Note: the PDK is modified. The flow below ran on IHP SG13G2 with a modified .lib file, in which the cells' delays, pin capacitances and power were randomly rescaled. The results are therefore not those of the original IHP SG13G2. The other PDK files (.lef, .gds, wire RC) are unchanged.

<file path="src/rtl/keccak_round_ctrl.sv">
// ============================================================================
// keccak_round_ctrl
//   Sequences the rounds of one Keccak-f permutation and generates each
//   round's iota constant bit-serially from the 8-bit rc LFSR.
//   Revision: 1.0
// ============================================================================
`default_nettype none

module keccak_round_ctrl #(
  parameter int NUM_ROUNDS = 24
) (
  input  logic        clk,
  input  logic        reset,
  input  logic        perm_start,
  input  logic        perm_abort,
  input  logic        step_valid,
  output logic        step_start,
  output logic [4:0]  round,
  output logic [63:0] rc,
  output logic        perm_busy,
  output logic        perm_done
);

  localparam logic [4:0] LAST_ROUND = 5'(NUM_ROUNDS - 1);

  typedef enum logic [2:0] {
    IDLE  = 3'd0,
    GEN   = 3'd1,
    ISSUE = 3'd2,
    WAIT  = 3'd3,
    DONE  = 3'd4
  } state_t;

  state_t      r_state;
  logic [7:0]  r_lfsr;
  logic [2:0]  r_bitcnt;
  logic [8:0]  w_shift;
  logic [6:0]  w_pow;
  logic [6:0]  w_pos;

  // Polynomial x^8+x^6+x^5+x^4+1: fold the carried-out bit back into 0,4,5,6.
  always_comb begin
    w_shift = {r_lfsr, 1'b0};
    if (w_shift[8]) begin
      w_shift = w_shift ^ 9'h171;
    end
  end

  // GEN cycle j writes rc bit 2^j-1.
  assign w_pow = 7'd1 << r_bitcnt;
  assign w_pos = w_pow - 7'd1;

  always_ff @(posedge clk or negedge reset) begin
    if (!reset) begin
      r_state    <= IDLE;
      r_lfsr     <= 8'h01;
      r_bitcnt   <= 3'd0;
      round      <= 5'd0;
      rc         <= 64'd0;
      step_start <= 1'b0;
      perm_done  <= 1'b0;
      perm_busy  <= 1'b0;
    end else begin
      step_start <= 1'b0;
      perm_done  <= 1'b0;
      if (r_state != IDLE && perm_abort) begin
        r_state   <= IDLE;
        perm_busy <= 1'b0;
      end else begin
        case (r_state)
          IDLE: begin
            if (perm_start) begin
              r_state   <= GEN;
              r_lfsr    <= 8'h01;
              r_bitcnt  <= 3'd0;
              round     <= 5'd0;
              rc        <= 64'd0;
              perm_busy <= 1'b1;
            end
          end
          GEN: begin
            rc[w_pos[5:0]] <= r_lfsr[0];
            r_lfsr         <= w_shift[7:0];
            if (r_bitcnt == 3'd6) begin
              r_bitcnt   <= 3'd0;
              r_state    <= ISSUE;
              step_start <= 1'b1;
            end else begin
              r_bitcnt <= r_bitcnt + 3'd1;
            end
          end
          ISSUE: begin
            r_state <= WAIT;
          end
          WAIT: begin
            if (step_valid) begin
              if (round == LAST_ROUND) begin
                r_state   <= DONE;
                perm_done <= 1'b1;
              end else begin
                round   <= round + 5'd1;
                rc      <= 64'd0;
                r_state <= GEN;
              end
            end
          end
          DONE: begin
            r_state   <= IDLE;
            perm_busy <= 1'b0;
          end
          default: begin
            r_state   <= IDLE;
            perm_busy <= 1'b0;
          end
        endcase
      end
    end
  end

endmodule

`default_nettype wire
</file>
<file path="config.mk">
export PLATFORM = ihp-sg13g2
export DESIGN_NAME = keccak_round_ctrl
export DESIGN_NICKNAME = d
export VERILOG_FILES = /design/src/rtl/keccak_round_ctrl.sv
export SDC_FILE = /design/constraint.sdc
export NUM_CORES = 1
export LEC_CHECK = 0
export BUFFER_PORTS_ARGS = -buffer_cell sg13g2_buf_2
export CORE_ASPECT_RATIO = 0.7
export CORE_MARGIN = 25
export CORE_UTILIZATION = 43
export DETAILED_ROUTE_END_ITERATION = 10
export LIB_FILES = /design/modified/sg13g2_stdcell_typ_1p20V_25C.lib
export PLACE_DENSITY = 0.76
export SKIP_LAST_GASP = 1
export SYNTH_ARGS = -nofsm -noshare
export SYNTH_HDL_FRONTEND = slang
export SYNTH_SLANG_ARGS = --single-unit
</file>
<file path="constraint.sdc">
create_clock -name clk -period 1 [get_ports clk]
set_clock_uncertainty 0.05 [all_clocks]
set_input_delay 0.05 -clock clk [delete_from_list [all_inputs] [get_ports clk]]
set_output_delay 0.05 -clock clk [all_outputs]
set_load 0.005 [all_outputs]
</file>
<file path="ihp-sg13g2_excerpts/config.mk">
# From ihp-sg13g2/config.mk (excerpt)
# The design's config.mk overrides what is set with ?=.
export DONT_USE_CELLS += \
sg13g2_lgcp_1 \
sg13g2_sighold \
sg13g2_slgcp_1 \
sg13g2_dfrbp_2
export MIN_ROUTING_LAYER    ?= Metal2
export MAX_ROUTING_LAYER    ?= Metal5
</file>
<file path="ihp-sg13g2_excerpts/tech.lef">
# From ihp-sg13g2/lef/sg13g2_tech.lef (excerpt)
LAYER Metal2
  TYPE ROUTING ;
  DIRECTION VERTICAL ;
  PITCH 0.48 ;
  WIDTH 0.20 ;
END Metal2
LAYER Metal3
  TYPE ROUTING ;
  DIRECTION HORIZONTAL ;
  PITCH 0.42 ;
  WIDTH 0.20 ;
END Metal3
LAYER Metal4
  TYPE ROUTING ;
  DIRECTION VERTICAL ;
  PITCH 0.48 ;
  WIDTH 0.20 ;
END Metal4
LAYER Metal5
  TYPE ROUTING ;
  DIRECTION HORIZONTAL ;
  PITCH 0.42 ;
  WIDTH 0.20 ;
END Metal5
# From ihp-sg13g2/lef/sg13g2_stdcell.lef (excerpt)
SITE CoreSite
  CLASS CORE ;
  SIZE 0.48 BY 3.78 ;
END CoreSite
</file>
<file path="ihp-sg13g2_excerpts/setRC.tcl">
# From ihp-sg13g2/setRC.tcl (excerpt)
# kohm/um and pF/um, for estimates until the routed wires are extracted.
set_layer_rc -layer Metal2 -resistance 2.53519E-03 -capacitance 1.69121E-04
set_layer_rc -layer Metal3 -resistance 1.54329E-03 -capacitance 1.82832E-04
set_layer_rc -layer Metal4 -resistance 6.31424E-04 -capacitance 1.66454E-04
set_layer_rc -layer Metal5 -resistance 6.84051E-04 -capacitance 8.57431E-05
set_wire_rc -signal -resistance 2.07259E-03 -capacitance 1.73072E-04
set_wire_rc -clock -resistance 2.48603E-03 -capacitance 1.44812E-04
</file>
<file path="ihp-sg13g2_excerpts/modified/cells.lib">
/* Modified .lib (not the original IHP SG13G2 values) */
/* Excerpt of the modified library that the flow read. Cells: for some kinds of gate, the type with
   the most instances after synthesis of run 1. Some cells of the worst setup path after layout of
   run 1 are included. Delay tables are given for some arcs of that path, cut to the rows and
   columns near its slews and loads. Where several tables fit an arc's edges, the slowest sets its
   delay; tables that set no delay on this path are left out. The other tables are samples, cut to
   their first index points. Everything else is left out. */
/* /design/modified/sg13g2_stdcell_typ_1p20V_25C.lib (modified) */
library (sg13g2_stdcell_typ_1p20V_25C) {
  delay_model : table_lookup;
  capacitive_load_unit (1,pf);
  leakage_power_unit : "1pW";
  time_unit : "1ns";
  voltage_unit : "1V";
  nom_voltage : 1.2;
  power_lut_template (POWER_7x7ds1) {
    variable_1 : input_transition_time;
    variable_2 : total_output_net_capacitance;
  }
  lu_table_template (TIMING_DELAY_7x7ds1) {
    variable_1 : input_net_transition;
    variable_2 : total_output_net_capacitance;
  }
  power_lut_template (passive_POWER_7x1ds1) {
    variable_1 : input_transition_time;
  }
  cell (sg13g2_a21oi_1) {
    area : 9.072;
    cell_leakage_power : 67.5414;
    pin (Y) {
      direction : "output";
      function : "!((A1*A2)+B1)";
    }
    pin (A1) {
      direction : "input";
      capacitance : 0.00349615;
    }
    pin (A2) {
      direction : "input";
      capacitance : 0.00353741;
    }
    pin (B1) {
      direction : "input";
      capacitance : 0.00333882;
    }
  }
  cell (sg13g2_a22oi_1) {
    area : 10.8486;
    pin (Y) {
      direction : "output";
      function : "!((A1*A2)+(B1*B2))";
      timing () {
        related_pin : "B1";
        timing_sense : negative_unate;
        timing_type : combinational;
        when : "(A1 * !A2)";
        cell_fall (TIMING_DELAY_7x7ds1) {
          index_1 ("0.0186, 0.0966");
          index_2 ("0.001, 0.0234, 0.039");
          values ( \
            "0.0408611, 0.137824, 0.2043", \
            "0.0676769, 0.176566, 0.243817" \
          );
        }
      }
    }
    pin (A1) {
      direction : "input";
      capacitance : 0.00360019;
    }
    pin (A2) {
      direction : "input";
      capacitance : 0.003591;
    }
    pin (B1) {
      direction : "input";
      capacitance : 0.00352393;
    }
    pin (B2) {
      direction : "input";
      capacitance : 0.00349785;
    }
  }
  cell (sg13g2_and2_1) {
    area : 9.072;
    cell_leakage_power : 114.216;
    pin (X) {
      direction : "output";
      function : "(A*B)";
      timing () {
        related_pin : "A";
        timing_sense : positive_unate;
        timing_type : combinational;
        cell_rise (TIMING_DELAY_7x7ds1) {
          index_1 ("0.0186, 0.0966, 0.174");
          index_2 ("0.001, 0.0234, 0.039");
          values ( \
            "0.0424304, 0.0864525, 0.114422", \
            "0.0630318, 0.107677, 0.135598", \
            "0.076551, 0.121725, 0.149791" \
          );
        }
      }
    }
    pin (A) {
      direction : "input";
      capacitance : 0.00241543;
    }
    pin (B) {
      direction : "input";
      capacitance : 0.00240931;
    }
  }
  cell (sg13g2_buf_1) {
    area : 7.2576;
    cell_leakage_power : 60.6744;
    pin (X) {
      direction : "output";
      function : "A";
      internal_power () {
        related_pin : "A";
        rise_power (POWER_7x7ds1) {
          index_1 ("0.0186, 0.0966, 0.174");
          index_2 ("0.001, 0.0234");
          values ( \
            "0.00577156, 0.00618566", \
            "0.00549748, 0.0058369", \
            "0.00553585, 0.00578485" \
          );
        }
      }
    }
    pin (A) {
      direction : "input";
      capacitance : 0.00215022;
    }
  }
  cell (sg13g2_dfrbpq_1) {
    area : 48.9888;
    cell_leakage_power : 280.784;
    pin (Q) {
      direction : "output";
      function : "IQ";
      timing () {
        related_pin : "CLK";
        timing_sense : non_unate;
        timing_type : rising_edge;
        cell_rise (TIMING_DELAY_7x7ds1) {
          index_1 ("0.0186, 0.0966, 0.174");
          index_2 ("0.001, 0.0234, 0.039");
          values ( \
            "0.118797, 0.168383, 0.201303", \
            "0.147351, 0.197374, 0.230382", \
            "0.16686, 0.21679, 0.24979" \
          );
        }
      }
    }
    pin (CLK) {
      direction : "input";
      capacitance : 0.00274198;
      internal_power () {
        rise_power (passive_POWER_7x1ds1) {
          index_1 ("0.0186, 0.0966, 0.174");
          values ( \
            "0.0100526, 0.00970106, 0.00972508" \
          );
        }
      }
    }
    pin (D) {
      direction : "input";
      capacitance : 0.00140542;
    }
    pin (RESET_B) {
      direction : "input";
      capacitance : 0.00503579;
    }
    ff (IQ,IQN) {
      clear : "RESET_B'";
      clocked_on : "CLK";
      next_state : "D";
    }
  }
  cell (sg13g2_dlygate4sd3_1) {
    area : 16.3296;
    pin (X) {
      direction : "output";
      function : "A";
      timing () {
        related_pin : "A";
        timing_sense : positive_unate;
        timing_type : combinational;
        cell_fall (TIMING_DELAY_7x7ds1) {
          index_1 ("0.0186, 0.0966, 0.174");
          index_2 ("0.001, 0.0234");
          values ( \
            "0.240483, 0.292825", \
            "0.26939, 0.321716", \
            "0.293606, 0.345974" \
          );
        }
      }
    }
    pin (A) {
      direction : "input";
      capacitance : 0.00142666;
    }
  }
  cell (sg13g2_inv_1) {
    area : 5.4432;
    cell_leakage_power : 46.6224;
    pin (Y) {
      direction : "output";
      function : "!(A)";
      timing () {
        related_pin : "A";
        timing_sense : negative_unate;
        timing_type : combinational;
        cell_rise (TIMING_DELAY_7x7ds1) {
          index_1 ("0.0186, 0.0966, 0.174");
          index_2 ("0.001, 0.0234, 0.039");
          values ( \
            "0.0121332, 0.0500892, 0.0756008", \
            "0.0235017, 0.0751536, 0.101682", \
            "0.029181, 0.0950077, 0.12463" \
          );
        }
      }
    }
    pin (A) {
      direction : "input";
      capacitance : 0.00384238;
    }
  }
  cell (sg13g2_nand2_1) {
    area : 7.2576;
    cell_leakage_power : 53.6221;
    pin (Y) {
      direction : "output";
      function : "!(A*B)";
      timing () {
        related_pin : "A";
        timing_sense : negative_unate;
        timing_type : combinational;
        cell_rise (TIMING_DELAY_7x7ds1) {
          index_1 ("0.0186, 0.0966, 0.174");
          index_2 ("0.001, 0.0234");
          values ( \
            "0.0129493, 0.0495104", \
            "0.0249122, 0.0738224", \
            "0.0308822, 0.0930856" \
          );
        }
      }
    }
    pin (A) {
      direction : "input";
      capacitance : 0.00328996;
    }
    pin (B) {
      direction : "input";
      capacitance : 0.00339506;
    }
  }
  cell (sg13g2_nor2b_2) {
    area : 12.7008;
    pin (Y) {
      direction : "output";
      function : "!(A+!B_N)";
      timing () {
        related_pin : "A";
        timing_sense : negative_unate;
        timing_type : combinational;
        cell_rise (TIMING_DELAY_7x7ds1) {
          index_1 ("0.0186, 0.0966");
          index_2 ("0.001, 0.0468");
          values ( \
            "0.0245775, 0.133534", \
            "0.0410442, 0.161794" \
          );
        }
      }
    }
    pin (A) {
      direction : "input";
      capacitance : 0.00538807;
    }
    pin (B_N) {
      direction : "input";
      capacitance : 0.00254645;
    }
  }
  cell (sg13g2_nor3_1) {
    area : 9.072;
    cell_leakage_power : 47.5421;
    pin (Y) {
      direction : "output";
      function : "!(A+B+C)";
    }
    pin (A) {
      direction : "input";
      capacitance : 0.00286043;
    }
    pin (B) {
      direction : "input";
      capacitance : 0.00287115;
    }
    pin (C) {
      direction : "input";
      capacitance : 0.00275382;
    }
  }
  cell (sg13g2_o21ai_1) {
    area : 9.072;
    cell_leakage_power : 94.98;
    pin (Y) {
      direction : "output";
      function : "!((A1+A2)*B1)";
      timing () {
        related_pin : "B1";
        timing_sense : negative_unate;
        timing_type : combinational;
        when : "(!A1 * A2)";
        cell_fall (TIMING_DELAY_7x7ds1) {
          index_1 ("0.0186, 0.0966");
          index_2 ("0.001, 0.0234, 0.039");
          values ( \
            "0.0302272, 0.124167, 0.187788", \
            "0.0508055, 0.163256, 0.227835" \
          );
        }
      }
      internal_power () {
        related_pin : "B1";
        rise_power (POWER_7x7ds1) {
          index_1 ("0.0186, 0.0966");
          index_2 ("0.001, 0.0234, 0.039");
          values ( \
            "0.00157079, 0.00204713, 0.00204006", \
            "0.00142854, 0.00182821, 0.00186435" \
          );
        }
      }
    }
    pin (A1) {
      direction : "input";
      capacitance : 0.00468645;
    }
    pin (A2) {
      direction : "input";
      capacitance : 0.00464343;
    }
    pin (B1) {
      direction : "input";
      capacitance : 0.00446139;
    }
  }
  cell (sg13g2_or3_1) {
    area : 12.7008;
    cell_leakage_power : 54.8653;
    pin (X) {
      direction : "output";
      function : "(A+B+C)";
      timing () {
        related_pin : "B";
        timing_sense : positive_unate;
        timing_type : combinational;
        cell_fall (TIMING_DELAY_7x7ds1) {
          index_1 ("0.0186, 0.0966, 0.174");
          index_2 ("0.001, 0.0234, 0.039");
          values ( \
            "0.11914, 0.188877, 0.224068", \
            "0.145333, 0.21532, 0.25089", \
            "0.164767, 0.236226, 0.27203" \
          );
        }
      }
    }
    pin (A) {
      direction : "input";
      capacitance : 0.00249046;
    }
    pin (B) {
      direction : "input";
      capacitance : 0.00242652;
    }
    pin (C) {
      direction : "input";
      capacitance : 0.00230696;
    }
  }
  cell (sg13g2_tielo) {
    area : 7.2576;
    cell_leakage_power : 25.4531;
    pin (L_LO) {
      direction : "output";
      function : "0";
    }
  }
  cell (sg13g2_xnor2_1) {
    area : 14.5152;
    cell_leakage_power : 151.918;
    pin (Y) {
      direction : "output";
      function : "!(A^B)";
      timing () {
        related_pin : "A";
        timing_sense : non_unate;
        timing_type : combinational;
        cell_rise (TIMING_DELAY_7x7ds1) {
          index_1 ("0.0186, 0.0966, 0.174");
          index_2 ("0.001, 0.0234, 0.039");
          values ( \
            "0.0386212, 0.132355, 0.196206", \
            "0.0581758, 0.155194, 0.219304", \
            "0.0703235, 0.174921, 0.239585" \
          );
        }
      }
    }
    pin (A) {
      direction : "input";
      capacitance : 0.00601532;
    }
    pin (B) {
      direction : "input";
      capacitance : 0.00544449;
    }
  }
}
</file>
# results with the modified .lib
# --- Word-level counts from Yosys, hierarchy flattened ---
# Index checks and enable logic that the tools add are counted.
totals:
  reg_bits: 86
  latchBits: 0
  ramBits: 0
  mem_bits_ro: 0
  input_bits: 5
  out_inout_bits: 72
  word_cells: 74
  n_memories: 0
classes:
  add_sub_neg: 3
  mul: 0
  n_div: 0
  magnitude_cmp: 2
  n_eq_ne: 12
  shift: 1
  muxes: 33
  bitwise_logic: 2
  n_reduce_logical: 13
ops:
  columns: ["operator", "n"]
  rows:
  - ["$mux W64", 3]
  - ["$pmux W64 S3", 1]
  - ["$bwmux W64", 1]
  - ["$mux W3", 7]
  - ["$pmux W8 S2", 1]
  - ["$mux W5", 3]
  - ["$pmux W3 S4", 1]
  - ["$mux W1", 10]
  - ["$pmux W5 S2", 1]
  - ["$reduce_and A5 Y1", 2]
  - ["$ne A3 B3 Y1 const B", 3]
  - ["$mux W8", 1]
  - ["$lt A6 B7 Y1 const B", 1]
  - ["$mux W7", 1]
  - ["$demux W1 S6", 1]
  - ["$eq A3 B2 Y1 const B", 2]
  - ["$ge A6 B1 Y1 const B", 1]
  - ["$ne A2 B2 Y1 const B", 3]
  - ["$pmux W3 S2", 1]
  - ["$reduce_and A3 Y1", 2]
  - ["$reduce_bool A3 Y1", 2]
  - ["$shl A1 B3 Y6 const A", 1]
  - ["$sub A6 B1 Y6 const B", 1]
  - ["$add A5 B1 Y5 const B", 1]
  - ["other kinds (13)", 15]

# --- Depth between registers and ports, before layout ---
# Gate-level depths: netlist of run 1.
depth:
  depth_word: 8
  mapped_depth: 8
  depth_no_buf: 5

# --- Worst setup path after synthesis of run 1 ---
# No wires, ideal clock.
synth_timing:
  path_type: "register to register"
  from: "reg r_state[0]"
  to: "reg rc[0]"
  setup_time_ps: 93
  arrival_time_ps: 686
  t_required_ps: 857
  slack_ps: 171
  path_stages_with_launch: 8
  path_buffers: 2
  synth_period_minus_slack_ps: 829
  path_cell_list: "dfrbpq_1 buf_8 nor2b_2 a22oi_1 or3_1 buf_4 o21ai_1 o21ai_1"
synth_between:
  elab_chain_cells: 4
  word_cells_on_any_way: 12
  classes_between: "eq/ne: 5; mux: 1; bitwise: 1; reduce/logical: 5"
synth_lines:
  columns: ["element", "line", "rtl"]
  rows:
  - ["from (decl)", "34", "state_t r_state;"]
  - ["from (signal assigned)", "55", "r_state <= IDLE;"]
  - ["from (signal assigned)", "67", "r_state <= IDLE;"]
  - ["from (signal assigned)", "73", "r_state <= GEN;"]
  - ["branches (longest 4 deep; another with $reduce_and A5 Y1)", null, null]
  - ["to (signal, indexed assignment)", "82", "rc[w_pos[5:0]] <= r_lfsr[0];"]
  - ["to (decl)", "19", "output logic [63:0] rc,"]
# Several ways; the timed one is not identified.
# A chain may end at the register's enable or synchronous reset.

# --- Final worst setup path of run 1 ---
layout_timing:
  from: "in perm_abort"
  to: "reg rc[7]"
layout_between:
  elab_chain_cells: 3
layout_lines:
  columns: ["element", "line", "rtl"]
  rows:
  - ["from (decl)", "15", "input logic perm_abort,"]
  - ["$logic_and A1 B1 Y1", "66", "if (r_state != IDLE && perm_abort) begin"]
  - ["$not A1 Y1 (no source line)", null, null]
  - ["$reduce_and A5 Y1 (no source line)", null, null]
# No other way between the ends.

# --- Use of the excerpt's cells after synthesis of run 1 ---
synth_cell_usage:
  columns: ["lib_cell", "n", "area_um2"]
  rows:
  - ["buf_1", 60, 435.5]
  - ["dfrbpq_1", 29, 1420.7]
  - ["o21ai_1", 23, 208.7]
  - ["nand2_1", 20, 145.2]
  - ["a21oi_1", 12, 108.9]
  - ["nor3_1", 11, 99.8]
  - ["inv_1", 9, 49.0]
  - ["a22oi_1", 5, 54.2]
  - ["and2_1", 4, 36.3]
  - ["xnor2_1", 3, 43.5]
  - ["nor2b_2", 2, 25.4]
  - ["or3_1", 2, 25.4]
  - ["tielo", 1, 7.3]
  - ["types not in the excerpt (12)", 44, 453.6]
  - ["all cells", 225, 3113.3]

# --- Slew, load and delay along the final worst setup path of run 1 ---
# Extracted parasitics: loads include the wires, and delays are computed at the effective capacitance, not at the whole load.
layout_path_start:
  path_type: "input to register"
  input_arrival_ns: 0.0500
layout_arcs:
  columns: ["lib_cell", "arc", "edges", "wire_delay_in_ns", "input_slew_ns", "fanout", "output_load_pF", "cell_delay_ns"]
  rows:
  - ["dlygate4sd3_1", "A -> X", "fall -> fall", 0.0000, 0.0001, 1, 0.0030, 0.2384]
  - ["buf_2", "A -> X", "fall -> fall", 0.0000, 0.0248, 7, 0.0367, 0.0744]
  - ["nor2b_2", "A -> Y", "fall -> rise", 0.0009, 0.0459, 2, 0.0112, 0.0554]
  - ["a22oi_1", "B1 -> Y", "rise -> fall", 0.0001, 0.0524, 3, 0.0111, 0.0984]
  - ["or3_1", "B -> X", "fall -> fall", 0.0001, 0.0944, 1, 0.0030, 0.1508]
  - ["buf_2", "A -> X", "fall -> fall", 0.0000, 0.0316, 8, 0.0523, 0.0896]
  - ["o21ai_1", "A1 -> Y", "fall -> rise", 0.0018, 0.0595, 1, 0.0063, 0.1180]
  - ["o21ai_1", "B1 -> Y", "rise -> fall", 0.0001, 0.0964, 1, 0.0016, 0.0538]
layout_capture:
  arrival_time_ns: 0.9320
  t_required_ns: 0.9984
  slack_ns: 0.0664

# results with the modified .lib
==> results of run 1 <==
[cells in the mapped netlist]
master	number	share of area (%)
sg13g2_a21o_1	7	2.9
sg13g2_a21oi_1	12	3.5
sg13g2_a22oi_1	5	1.7
sg13g2_and2_1	4	1.2
sg13g2_buf_1	60	14
sg13g2_buf_2	3	0.87
sg13g2_buf_4	2	0.93
sg13g2_buf_8	1	0.76
sg13g2_dfrbpq_1	29	46
sg13g2_inv_1	9	1.6
sg13g2_nand2_1	20	4.7
sg13g2_nand2b_1	6	1.7
sg13g2_nand3_1	5	1.5
sg13g2_nand3b_1	2	0.82
sg13g2_nand4_1	1	0.35
sg13g2_nor2_1	10	2.3
sg13g2_nor2b_1	4	1.2
sg13g2_nor2b_2	2	0.82
sg13g2_nor3_1	11	3.2
sg13g2_nor4_2	1	0.70
sg13g2_o21ai_1	23	6.7
sg13g2_or2_1	2	0.58
sg13g2_or3_1	2	0.82
sg13g2_tielo	1	0.23
sg13g2_xnor2_1	3	1.4
[kinds of logic (layout without fill, tap and decap cells)]
family	count (synthesis)	count (layout)	synth area share, %
buf+inv	75	59	18.12
simple gates	70	70	19.81
compound gates	47	47	14.80
flops	29	29	45.63
xor+xnor	3	3	1.399
other cells	1	57	0.2331
[sequential cells by signal, indices dropped and copies added, names as in the netlist]
name        cells
perm_busy       1
perm_done       1
r_bitcnt        3
r_lfsr          8
r_state         3
rc              7
round           5
step_start      1
[path summary, 6_finish.rpt]
path / start / end / depth (start not counted)
worst min register to register: rc[15]$_DFFE_PN0P_ / rc[15]$_DFFE_PN0P_ / 2
max in group asynchronous: reset / r_lfsr[1]$_DFFE_PN0P_ / 2
worst min-delay path: reset / round[0]$_DFFE_PN0P_ / 1
worst max-delay path: perm_abort / rc[7]$_DFFE_PN0P_ / 8
worst max register to register: r_state[0]$_DFFE_PN0P_ / rc[7]$_DFFE_PN0P_ / 6
min in group clk: perm_start / perm_busy$_DFFE_PN0P_ / 3
[power by group through the flow]
stage	registers, W	clock network, W	logic [W]
2_1_floorplan	0.00174	0	0.000473
3_3_place_gp	0.00177	0	0.000570
3_5_place_dp	0.00177	0	0.000581
4_1_cts	0.00176	0.000693	0.000589
5_1_grt	0.00178	0.000756	0.000684
6_report	0.00176	0.000675	0.000605
[layout make-up]
class | instances | area (um2)
repair buffers | 38 | 333.9
flip-flops and latches | 29 | 1422
fillers | 398 | 3344
multi-input cells | 120 | 1138
tie cells | 57 | 413.7
clock buffers | 12 | 157.9
inverters | 9 | 48.99
[per-stage QoR]
stage / setup WS (ns) / util, % / cells / total power (W) / area (um2)
2_1_floorplan: 0.1712 / - / 281 / 0.002210 / 3520
3_3_place_gp: 0.07266 / 48.20 / 251 / 0.002341 / 3306
3_5_place_dp: 0.03873 / 48.20 / 251 / 0.002354 / 3306
4_1_cts: 0.03081 / 50.98 / 265 / 0.003045 / 3496
5_1_grt: 0.02453 / 51.24 / 265 / 0.003223 / 3514
6_report: 0.06643 / 51.24 / 265 / 0.003044 / 3514
[metal layers]
| metal | global-route usage [%] | up-vias | wire, um |
|---|---|---|---|
| Metal1 | - | 735 | - |
| Metal2 | 10.96 | 637 | 3249 |
| Metal3 | 8.519 | 32 | 3090 |
| Metal4 | 0 | 0 | 108 |
| Metal5 | 0 | - | 0 |
[timing repair]
item                                   in CTS  in global routing
endpoints found under the hold margin       4                  0
setup endpoints to repair                   0                  7
hold buffers                                2                  0
resized for setup                           0                  4
==> parameters.txt, run 1 <==
Parameter                              Value

Die
  Boundary Pins    77
  Full die area    18,390 um2
  Starting utilization of the core area    45.40%
  Tap cells    0
  Overall die width    151.7 um
  Die span in y    121.2 um
  Core Region    6858 um2
  Placement Rows    18

Clock tree
  Number of buffers inserted during clock tree synthesis    9
  Post-CTS setup buffer count    0
  Clock sinks    29
  Clock transition at the register clock pins on the worst setup and hold paths after CTS    0.03 ns
  Later-pin clock latency in the skew report    0.14 ns
  Clock tree root driver cell    sg13g2_buf_4
  TritonCTS clock tree    built
  Clk buf depth    2
  Clock H-tree levels    3

Logic synthesis
  Number of storage elements in the synthesis netlist    29
  Synth Warn #    1
  Sequential element share of the synthesized area    45.63%
  Yosys cell types    25
  Netlist area before placement    3114 um2
  Avg Synthesized Cell Area    13.84 um2
  Mapped Cells    225

Worst setup path
  Cell family with most CP delay    buffers and inverters
  Startpoint types    input pin
  Critical-path top delay cell    sg13g2_dlygate4sd3_1
  Arrival time reported for the critical path endpoint    0.93 ns
  Worst R2R Setup Slack    0.08 ns
  Worst Setup Path Type    in -> reg
  Crit path required time    1.00 ns
  Worst path buffer plus inverter count    3
  Ordered list of cells on the worst path    dlygate4sd3_1 > buf_2 > nor2b_2 > a22oi_1 > or3_1 > buf_2 > o21ai_1 > o21ai_1
  Sort of element at the end of the critical path    flop
  Max incr delay on CP    0.24 ns
  Critical-path maximum fanout    8

Outcome
  Status    finished, final reports clean

Power and ir drop
  Net switching power    0.0007788 W
  Part of the power in registers    58.0%
  Total power divided by cell area    866.0 nW/um2
  Int Pwr    0.002265 W
  Power share of the combinational group    19.9%
  Part of the power in the clock network    22.2%
  Leakage    103.7 nW
  Worst ir drop on vdd    6.067 mV
  Fraction of power spent switching nets    25.59%

STA
  Fin crit period    0.9336 ns
  Fin. max-slew vios    0
  Period Utilization, post-route    93.36%
  Pins over their fanout limit    0
  Slew at the pin closest to its max-slew limit    0.1695 ns
  Unrepaired setup endpoints after global routing    false
  Count of endpoints failing setup in the final report    0
  Final count of hold timing violations    0
  Hold Slack    0.02862 ns
  Total negative setup slack    0 ns
  Maximum clock frequency    1071 MHz
  Tightest slew margin relative to the limit    93.24%

Global route
  Leftover overflow at the end of global routing    0
  Initial antenna violation count    0
  Global-route wire length before repair    9540 um
  Number of global-route vias before repair    1,442
  Largest net degree at the start of global routing    9
  Overall global routing resource usage    4.793%

Placement
  Count of buffers inserted at the top-level ports    19
  Detailed placement HPWL    5254 um
  Gpl congestion    0.5274

Detailed routing
  Routed WL    6448 um
  Via count    1,404
  Post-DRT Antenna Nets    0
  Ratio of routed vias to standard cells    5.298
  DRC violation total after the first TritonRoute iteration    69
  Routed len/inst    24.33 um
  Remaining design rule violation count    0
  Number of iterations in the first detailed-routing pass    4

Cells and area
  Most common cell after layout, fill and taps aside    sg13g2_tielo
  Layout overhead on the synthesized area    12.88%
  Fraction of final layout cells with drive strength greater than 1    15.47%
  Diode count    0
  Nets    269
  Highest-count cells in the layout ignoring fill and taps    sg13g2_tielo, sg13g2_dfrbpq_1, sg13g2_buf_2, sg13g2_o21ai_1, sg13g2_nand2_1

Run
  Max-cap viol count    0

Worst hold path
  Class of the most critical hold timing path    in -> async
(Power assumes the default switching activity.)
==> run 2, diff against run 1 <==
--- a/config.mk
+++ b/config.mk
@@ -11,7 +11,7 @@
 export CORE_UTILIZATION = 43
 export DETAILED_ROUTE_END_ITERATION = 10
 export LIB_FILES = /design/modified/sg13g2_stdcell_typ_1p20V_25C.lib
-export PLACE_DENSITY = 0.76
+export PLACE_DENSITY = 0.78
 export SKIP_LAST_GASP = 1
 export SYNTH_ARGS = -nofsm -noshare
 export SYNTH_HDL_FRONTEND = slang
# results with the modified .lib
==> run 2 against run 1 <==
First-iteration DRC count up 87%. Sequential share of layout area down 0.62 points. Via count down 1.5%. Core utilization up 0.79 points. Die area unchanged. Worst hold slack worse by 0.019 ns. Flip-flop and latch count unchanged. Sequential power about the same. Setup slack worse by 0.050 ns. Design area up 1.5%.
==> parameters.txt, run 2 (same netlist as run 1, synthesis figures left out) <==
Parameter                              Value

Outcome
  Status    finished, final reports clean (unchanged)

Clock tree
  Clock sinks    29 (unchanged)
  Clock tree root driver cell    sg13g2_buf_4 (unchanged)
  Number of buffers inserted during clock tree synthesis    9 (unchanged)
  Clock transition at the register clock pins on the worst setup and hold paths after CTS    0.02 ns (was 0.03 ns)
  TritonCTS clock tree    built (unchanged)
  Clock H-tree levels    3 (unchanged)
  Later-pin clock latency in the skew report    0.14 ns (about the same)
  Clk buf depth    2 (unchanged)

STA
  Pins over their fanout limit    0 (unchanged)
  Hold Slack    0.009397 ns (was 0.02862 ns)
  Fin. max-slew vios    0 (unchanged)
  Period Utilization, post-route    98.38% (was 93.36%)
  Fin crit period    0.9838 ns (was 0.9336 ns)
  Tightest slew margin relative to the limit    92.88% (was 93.24%)
  Total negative setup slack    0 ns (unchanged)
  Final count of hold timing violations    0 (unchanged)
  Slew at the pin closest to its max-slew limit    0.1785 ns (was 0.1695 ns)
  Maximum clock frequency    1016 MHz (was 1071 MHz)
  Count of endpoints failing setup in the final report    0 (unchanged)
  Unrepaired setup endpoints after global routing    false (unchanged)

Die
  Overall die width    151.7 um (unchanged)
  Placement Rows    18 (unchanged)
  Starting utilization of the core area    45.40% (unchanged)
  Full die area    18,390 um2 (unchanged)
  Tap cells    0 (unchanged)
  Core Region    6858 um2 (unchanged)
  Boundary Pins    77 (unchanged)
  Die span in y    121.2 um (unchanged)

Worst hold path
  Class of the most critical hold timing path    in -> async (unchanged)

Global route
  Global-route wire length before repair    10,140 um (was 9540 um)
  Overall global routing resource usage    5.108% (was 4.793%)
  Number of global-route vias before repair    1,547 (was 1,442)
  Leftover overflow at the end of global routing    0 (unchanged)
  Initial antenna violation count    0 (unchanged)
  Largest net degree at the start of global routing    9 (unchanged)

Placement
  Gpl congestion    0.5346 (was 0.5274)
  Detailed placement HPWL    5561 um (was 5254 um)
  Cell total after placement    255 (was 251)
  Count of buffers inserted at the top-level ports    19 (unchanged)

Cells and area
  Sequential cell area    1422 um2 (unchanged)
  Non-filler instance count after layout    272 (was 265)
  Nets    276 (was 269)
  Flip-flop count of the largest register, all copies and words added    8 (unchanged)
  Biggest registers after layout    r_lfsr (8), rc (7), round (5) (unchanged)
  Most common cell after layout, fill and taps aside    sg13g2_tielo (unchanged)
  Highest-count cells in the layout ignoring fill and taps    sg13g2_tielo, sg13g2_dfrbpq_1, sg13g2_buf_2, sg13g2_o21ai_1, sg13g2_nand2_1 (unchanged)
  Biggest register    r_lfsr (unchanged)
  Diode count    0 (unchanged)
  Area of the multi-input gates    1125 um2 (was 1138 um2)
  Fill cell instance count of the final layout    411 (was 398)
  Fraction of final layout cells with drive strength greater than 1    15.44% (was 15.47%)
  Layout overhead on the synthesized area    14.63% (was 12.88%)

Worst setup path
  Worst R2R Setup Slack    0.04 ns (was 0.08 ns)
  Reg2reg end    round[4]$_DFFE_PN0P_ (was rc[7]$_DFFE_PN0P_)
  Startpoint types    input pin (unchanged)
  Critical-path maximum fanout    7 (was 8)
  Reg-to-reg startpoint    r_state[0]$_DFFE_PN0P_ (unchanged)
  Sort of element at the end of the critical path    flop (unchanged)
  Crit path required time    1.00 ns (about the same)
  Worst R2R Path Depth    7 (was 6)
  Worst Setup Path Type    in -> reg (unchanged)
  Arrival time reported for the critical path endpoint    0.98 ns (was 0.93 ns)

Detailed routing
  Remaining design rule violation count    0 (unchanged)
  Number of iterations in the first detailed-routing pass    4 (unchanged)
  Routed len/inst    24.61 um (was 24.33 um)
  Via count    1,383 (was 1,404)
  Ratio of routed vias to standard cells    5.085 (was 5.298)
  Post-DRT Antenna Nets    0 (unchanged)
  DRC violation total after the first TritonRoute iteration    129 (was 69)
  Routed WL    6695 um (was 6448 um)

Power and ir drop
  Total power divided by cell area    863.3 nW/um2 (was 866.0 nW/um2)
  Worst ir drop on vdd    5.640 mV (was 6.067 mV)
  Leakage    101.2 nW (was 103.7 nW)

Run
  Max-cap viol count    0 (unchanged)
## run 2: cell type report
type                            instances  area share, %
Multi-Input combinational cell        120          31.52
Clock buffer                           12          4.423
Timing Repair Buffer                   45          11.24
Inverter                                9          1.373
Tie cell                               57          11.59
Sequential cell                        29          39.86
## run 2: worst max path at each step
stage                      startpoint                    to  slack (ns)
2_1_floorplan  r_state[0]$_DFFE_PN0P_     rc[0]$_DFFE_PN0P_        0.17
3_3_place_gp   r_state[0]$_DFFE_PN0P_     rc[0]$_DFFE_PN0P_        0.12
3_5_place_dp   r_state[0]$_DFFE_PN0P_     rc[3]$_DFFE_PN0P_        0.04
4_1_cts        r_state[0]$_DFFE_PN0P_     rc[3]$_DFFE_PN0P_        0.04
5_1_grt        r_state[0]$_DFFE_PN0P_  round[4]$_DFFE_PN0P_        0.01
6_report                   perm_abort  round[4]$_DFFE_PN0P_        0.02
## run 2: timing repair
item	in CTS	in global routing
hold buffers	2	0
setup buffers	0	3
setup endpoints to repair	0	4
endpoints found under the hold margin	4	0
resized for setup	0	3
## run 2: per-stage QoR
step           total power [W]  util (%)  setup slack (ns)  area, um2
2_1_floorplan         0.002210         -            0.1712       3520
3_3_place_gp          0.002356     48.84            0.1224       3349
3_5_place_dp          0.002376     48.84           0.03768       3349
4_1_cts               0.003064     51.61           0.03568       3540
5_1_grt               0.003256     52.04           0.01288       3569
6_report              0.003081     52.04           0.01621       3569
## run 2: power by group
group	switching, W	internal (W)
registers	0.000116	0.00167
logic	0.000389	0.000228
clock network	0.000290	0.000391
## run 2: worst max-delay path: stages
cell and delay, ns:
sg13g2_dlygate4sd3_1 0.24, sg13g2_buf_2 0.08, sg13g2_nor2b_2 0.05, sg13g2_a22oi_1 0.09, sg13g2_buf_1 0.06, sg13g2_buf_1 0.05
sg13g2_or2_1 0.10, sg13g2_nor4_2 0.13, sg13g2_a21o_1 0.14
## run 2: per-layer routing
layer	share of wire [%]	routed length (um)	track usage [%]	vias to the layer above
Metal4	1.1	73	0	0
Metal5	0	0	0	-
Metal1	-	-	-	746
Metal2	52	3486	11.99	617
Metal3	47	3135	8.855	20
==> run 3, diff against run 2 <==
--- a/config.mk
+++ b/config.mk
@@ -10,8 +10,10 @@
 export CORE_MARGIN = 25
 export CORE_UTILIZATION = 43
 export DETAILED_ROUTE_END_ITERATION = 10
+export HOLD_SLACK_MARGIN = 0.03
 export LIB_FILES = /design/modified/sg13g2_stdcell_typ_1p20V_25C.lib
 export PLACE_DENSITY = 0.78
+export RECOVER_POWER = 100
 export SKIP_LAST_GASP = 1
 export SYNTH_ARGS = -nofsm -noshare
 export SYNTH_HDL_FRONTEND = slang
# results with the modified .lib
==> run 3 against run 2 <==
Setup slack gained 0.0039 ns. Critical path depth stayed put. Routed wire length shrank 0.21%. Core utilization shrank 0.32 points. Sequential power hardly changed. Cell count increased by 0.37%. Critical path type unchanged. Largest cell class unchanged.
==> parameters.txt, run 3 (same netlist as run 1, synthesis figures left out) <==
Parameter                              Value

Die
  Full die area    18,390 um2 (unchanged)
  Starting utilization of the core area    45.40% (unchanged)
  Core Region    6858 um2 (unchanged)
  Overall die width    151.7 um (unchanged)
  Die span in y    121.2 um (unchanged)
  Tap cells    0 (unchanged)
  Boundary Pins    77 (unchanged)
  Placement Rows    18 (unchanged)

Detailed routing
  Post-DRT Antenna Nets    0 (unchanged)
  DRC violation total after the first TritonRoute iteration    108 (was 129)
  Routed len/inst    24.47 um (was 24.61 um)
  Amount of wire on Metal3 after detailed routing    3114 um (was 3135 um)
  Metal4 wirelength from detailed routing    56 um (was 73 um)
  Ratio of routed vias to standard cells    5.073 (was 5.085)
  Routed WL    6681 um (was 6695 um)
  Number of iterations in the first detailed-routing pass    4 (unchanged)
  Remaining design rule violation count    0 (unchanged)
  Detailed-routing wirelength on Metal2    3510 um (was 3486 um)
  Via count    1,385 (was 1,383)

Worst setup path
  Reg2reg end    round[4]$_DFFE_PN0P_ (unchanged)
  Critical-path maximum fanout    7 (unchanged)
  Worst path buffer plus inverter count    4 (unchanged)
  Crit path required time    1.00 ns (about the same)
  Cell family with most CP delay    buffers and inverters (unchanged)
  Ordered list of cells on the worst path    dlygate4sd3_1 > buf_2 > nor2b_2 > a22oi_1 > buf_1 > buf_1 > or2_1 > nor4_2 > a21o_1 (unchanged)
  Worst R2R Setup Slack    0.04 ns (about the same)
  Startpoint types    input pin (unchanged)
  Worst R2R Path Depth    7 (unchanged)
  Most common cell type on the critical path    sg13g2_buf_1 (unchanged)
  Critical-path top delay cell    sg13g2_dlygate4sd3_1 (unchanged)
  Sort of element at the end of the critical path    flop (unchanged)
  Arrival time reported for the critical path endpoint    0.98 ns (about the same)
  Max incr delay on CP    0.24 ns (about the same)
  Worst Setup Path Type    in -> reg (unchanged)
  Reg-to-reg startpoint    r_state[0]$_DFFE_PN0P_ (unchanged)

Global route
  Leftover overflow at the end of global routing    0 (unchanged)
  Initial antenna violation count    0 (unchanged)
  Overall global routing resource usage    5.108% (unchanged)
  Global-route wire length before repair    10,140 um (unchanged)
  Largest net degree at the start of global routing    9 (unchanged)
  Number of global-route vias before repair    1,547 (unchanged)

Worst hold path
  Hold Path Stages    3
  Worst Hold Path EP    perm_busy$_DFFE_PN0P_
  Class of the most critical hold timing path    in -> reg (was in -> async)
  Startpoint of the worst hold path    perm_start

Power and ir drop
  Total power divided by cell area    862.3 nW/um2 (was 863.3 nW/um2)
  Worst ir drop on vdd    5.665 mV (was 5.640 mV)
  Sum of internal, switching and leakage power    0.003059 W (was 0.003081 W)
  Leakage    100.3 nW (was 101.2 nW)

Cells and area
  Layout overhead on the synthesized area    13.93% (was 14.63%)
  Biggest registers after layout    r_lfsr (8), rc (7), round (5) (unchanged)
  Non-filler instance count after layout    273 (was 272)
  Flip-flop count of the largest register, all copies and words added    8 (unchanged)
  Highest-count cells in the layout ignoring fill and taps    sg13g2_tielo, sg13g2_buf_1, sg13g2_dfrbpq_1, sg13g2_o21ai_1, sg13g2_nand2_1 (was sg13g2_tielo, sg13g2_dfrbpq_1, sg13g2_buf_2, sg13g2_o21ai_1, sg13g2_nand2_1)
  Nets    277 (was 276)
  Post-layout utilization of the core    51.72% (was 52.04%)
  Biggest register    r_lfsr (unchanged)
  Post-route cell area    3547 um2 (was 3569 um2)
  Most common cell after layout, fill and taps aside    sg13g2_tielo (unchanged)
  Diode count    0 (unchanged)
  Fill cell instance count of the final layout    421 (was 411)
  Fraction of final layout cells with drive strength greater than 1    8.791% (was 15.44%)

STA
  Fin crit period    0.9799 ns (was 0.9838 ns)
  Slew at the pin closest to its max-slew limit    0.1780 ns (was 0.1785 ns)
  Total negative setup slack    0 ns (unchanged)
  Period Utilization, post-route    97.99% (was 98.38%)
  Pins over their fanout limit    0 (unchanged)
  Fin. max-slew vios    0 (unchanged)
  Tightest slew margin relative to the limit    92.90% (was 92.88%)
  Count of endpoints failing setup in the final report    0 (unchanged)
  Unrepaired setup endpoints after global routing    false (unchanged)
  Final count of hold timing violations    0 (unchanged)
  Maximum clock frequency    1021 MHz (was 1016 MHz)

Clock tree
  Clock transition at the register clock pins on the worst setup and hold paths after CTS    0.02 ns (about the same)
  Clk buf depth    2 (unchanged)
  TritonCTS clock tree    built (unchanged)
  Clock sinks    29 (unchanged)
  Later-pin clock latency in the skew report    0.14 ns (about the same)
  Number of buffers inserted during clock tree synthesis    9 (unchanged)
  Clock H-tree levels    3 (unchanged)
  Clock tree root driver cell    sg13g2_buf_4 (unchanged)

Placement
  Gpl congestion    0.5346 (unchanged)
  Detailed placement HPWL    5561 um (unchanged)
  Cell area after placement    3349 um2 (unchanged)
  Count of buffers inserted at the top-level ports    19 (unchanged)
  Cell total after placement    255 (unchanged)

Run
  Max-cap viol count    0 (unchanged)

Outcome
  Status    finished, final reports clean (unchanged)
-- run 3: cell count changes in the layout (fill, tap and decap cells not counted), sizes merged --
cell	change
dlygate4sd3	+1
-- run 3: how the worst max path moves through the flow --
stage,startpoint,endpoint,slack (ns),cells past startpoint
after global placement,r_state[0]$_DFFE_PN0P_,rc[0]$_DFFE_PN0P_,0.12,6
after global routing,r_state[0]$_DFFE_PN0P_,round[4]$_DFFE_PN0P_,0.01,7
after detailed placement,r_state[0]$_DFFE_PN0P_,rc[3]$_DFFE_PN0P_,0.04,6
final,perm_abort,round[4]$_DFFE_PN0P_,0.02,9
after floorplan,r_state[0]$_DFFE_PN0P_,rc[0]$_DFFE_PN0P_,0.17,7
after CTS,r_state[0]$_DFFE_PN0P_,rc[3]$_DFFE_PN0P_,0.04,6
-- run 3: report_power, final --
group	total, W	switching (W)	internal (W)
Clock	0.000681	0.000291	0.000391
Combinational	0.000596	0.000388	0.000208
Sequential	0.00178	0.000116	0.00167
Total	0.00306	0.000794	0.00226
-- run 3: metal layers --
| metal | vias up | global-route usage, % | share of wire, % |
|---|---|---|---|
| Metal5 | - | 0 | 0 |
| Metal4 | 0 | 0 | 0.84 |
| Metal3 | 18 | 8.855 | 47 |
| Metal2 | 620 | 11.99 | 53 |
| Metal1 | 747 | - | - |
-- run 3: layout make-up --
cell class	instances	area [um2]	share of cell area [%]
multi-input combinational	120	1125	31.71
sequential	29	1422	40.10
tie	57	413.7	11.66
clock buffer	12	157.9	4.450
timing repair buffer	46	379.2	10.69
inverter	9	48.99	1.381
-- run 3: repair_timing --
item                                    CTS  global route
hold buffers                              3             0
setup buffers                             0             3
endpoints found under the setup margin    0             4
endpoints found under the hold margin     9             0
gates resized for setup                   0             3
-- run 3: per-stage QoR --
stage	setup slack [ns]	hold slack (ns)
2_1_floorplan	0.1712	0.04435
3_3_place_gp	0.1224	0.1323
3_5_place_dp	0.03768	0.1303
4_1_cts	0.03568	0.06824
5_1_grt	0.01288	0.08584
6_report	0.02011	0.08529
-- run 3: worst reg2reg max path, delay by kind of cell (launching register included) --
kind                   cells  stage delay, ns
and+or+nand+nor            3            0.33
AOI/OAI and AO/OA          2            0.22
DFF                        1            0.16
buffers and inverters      2            0.11
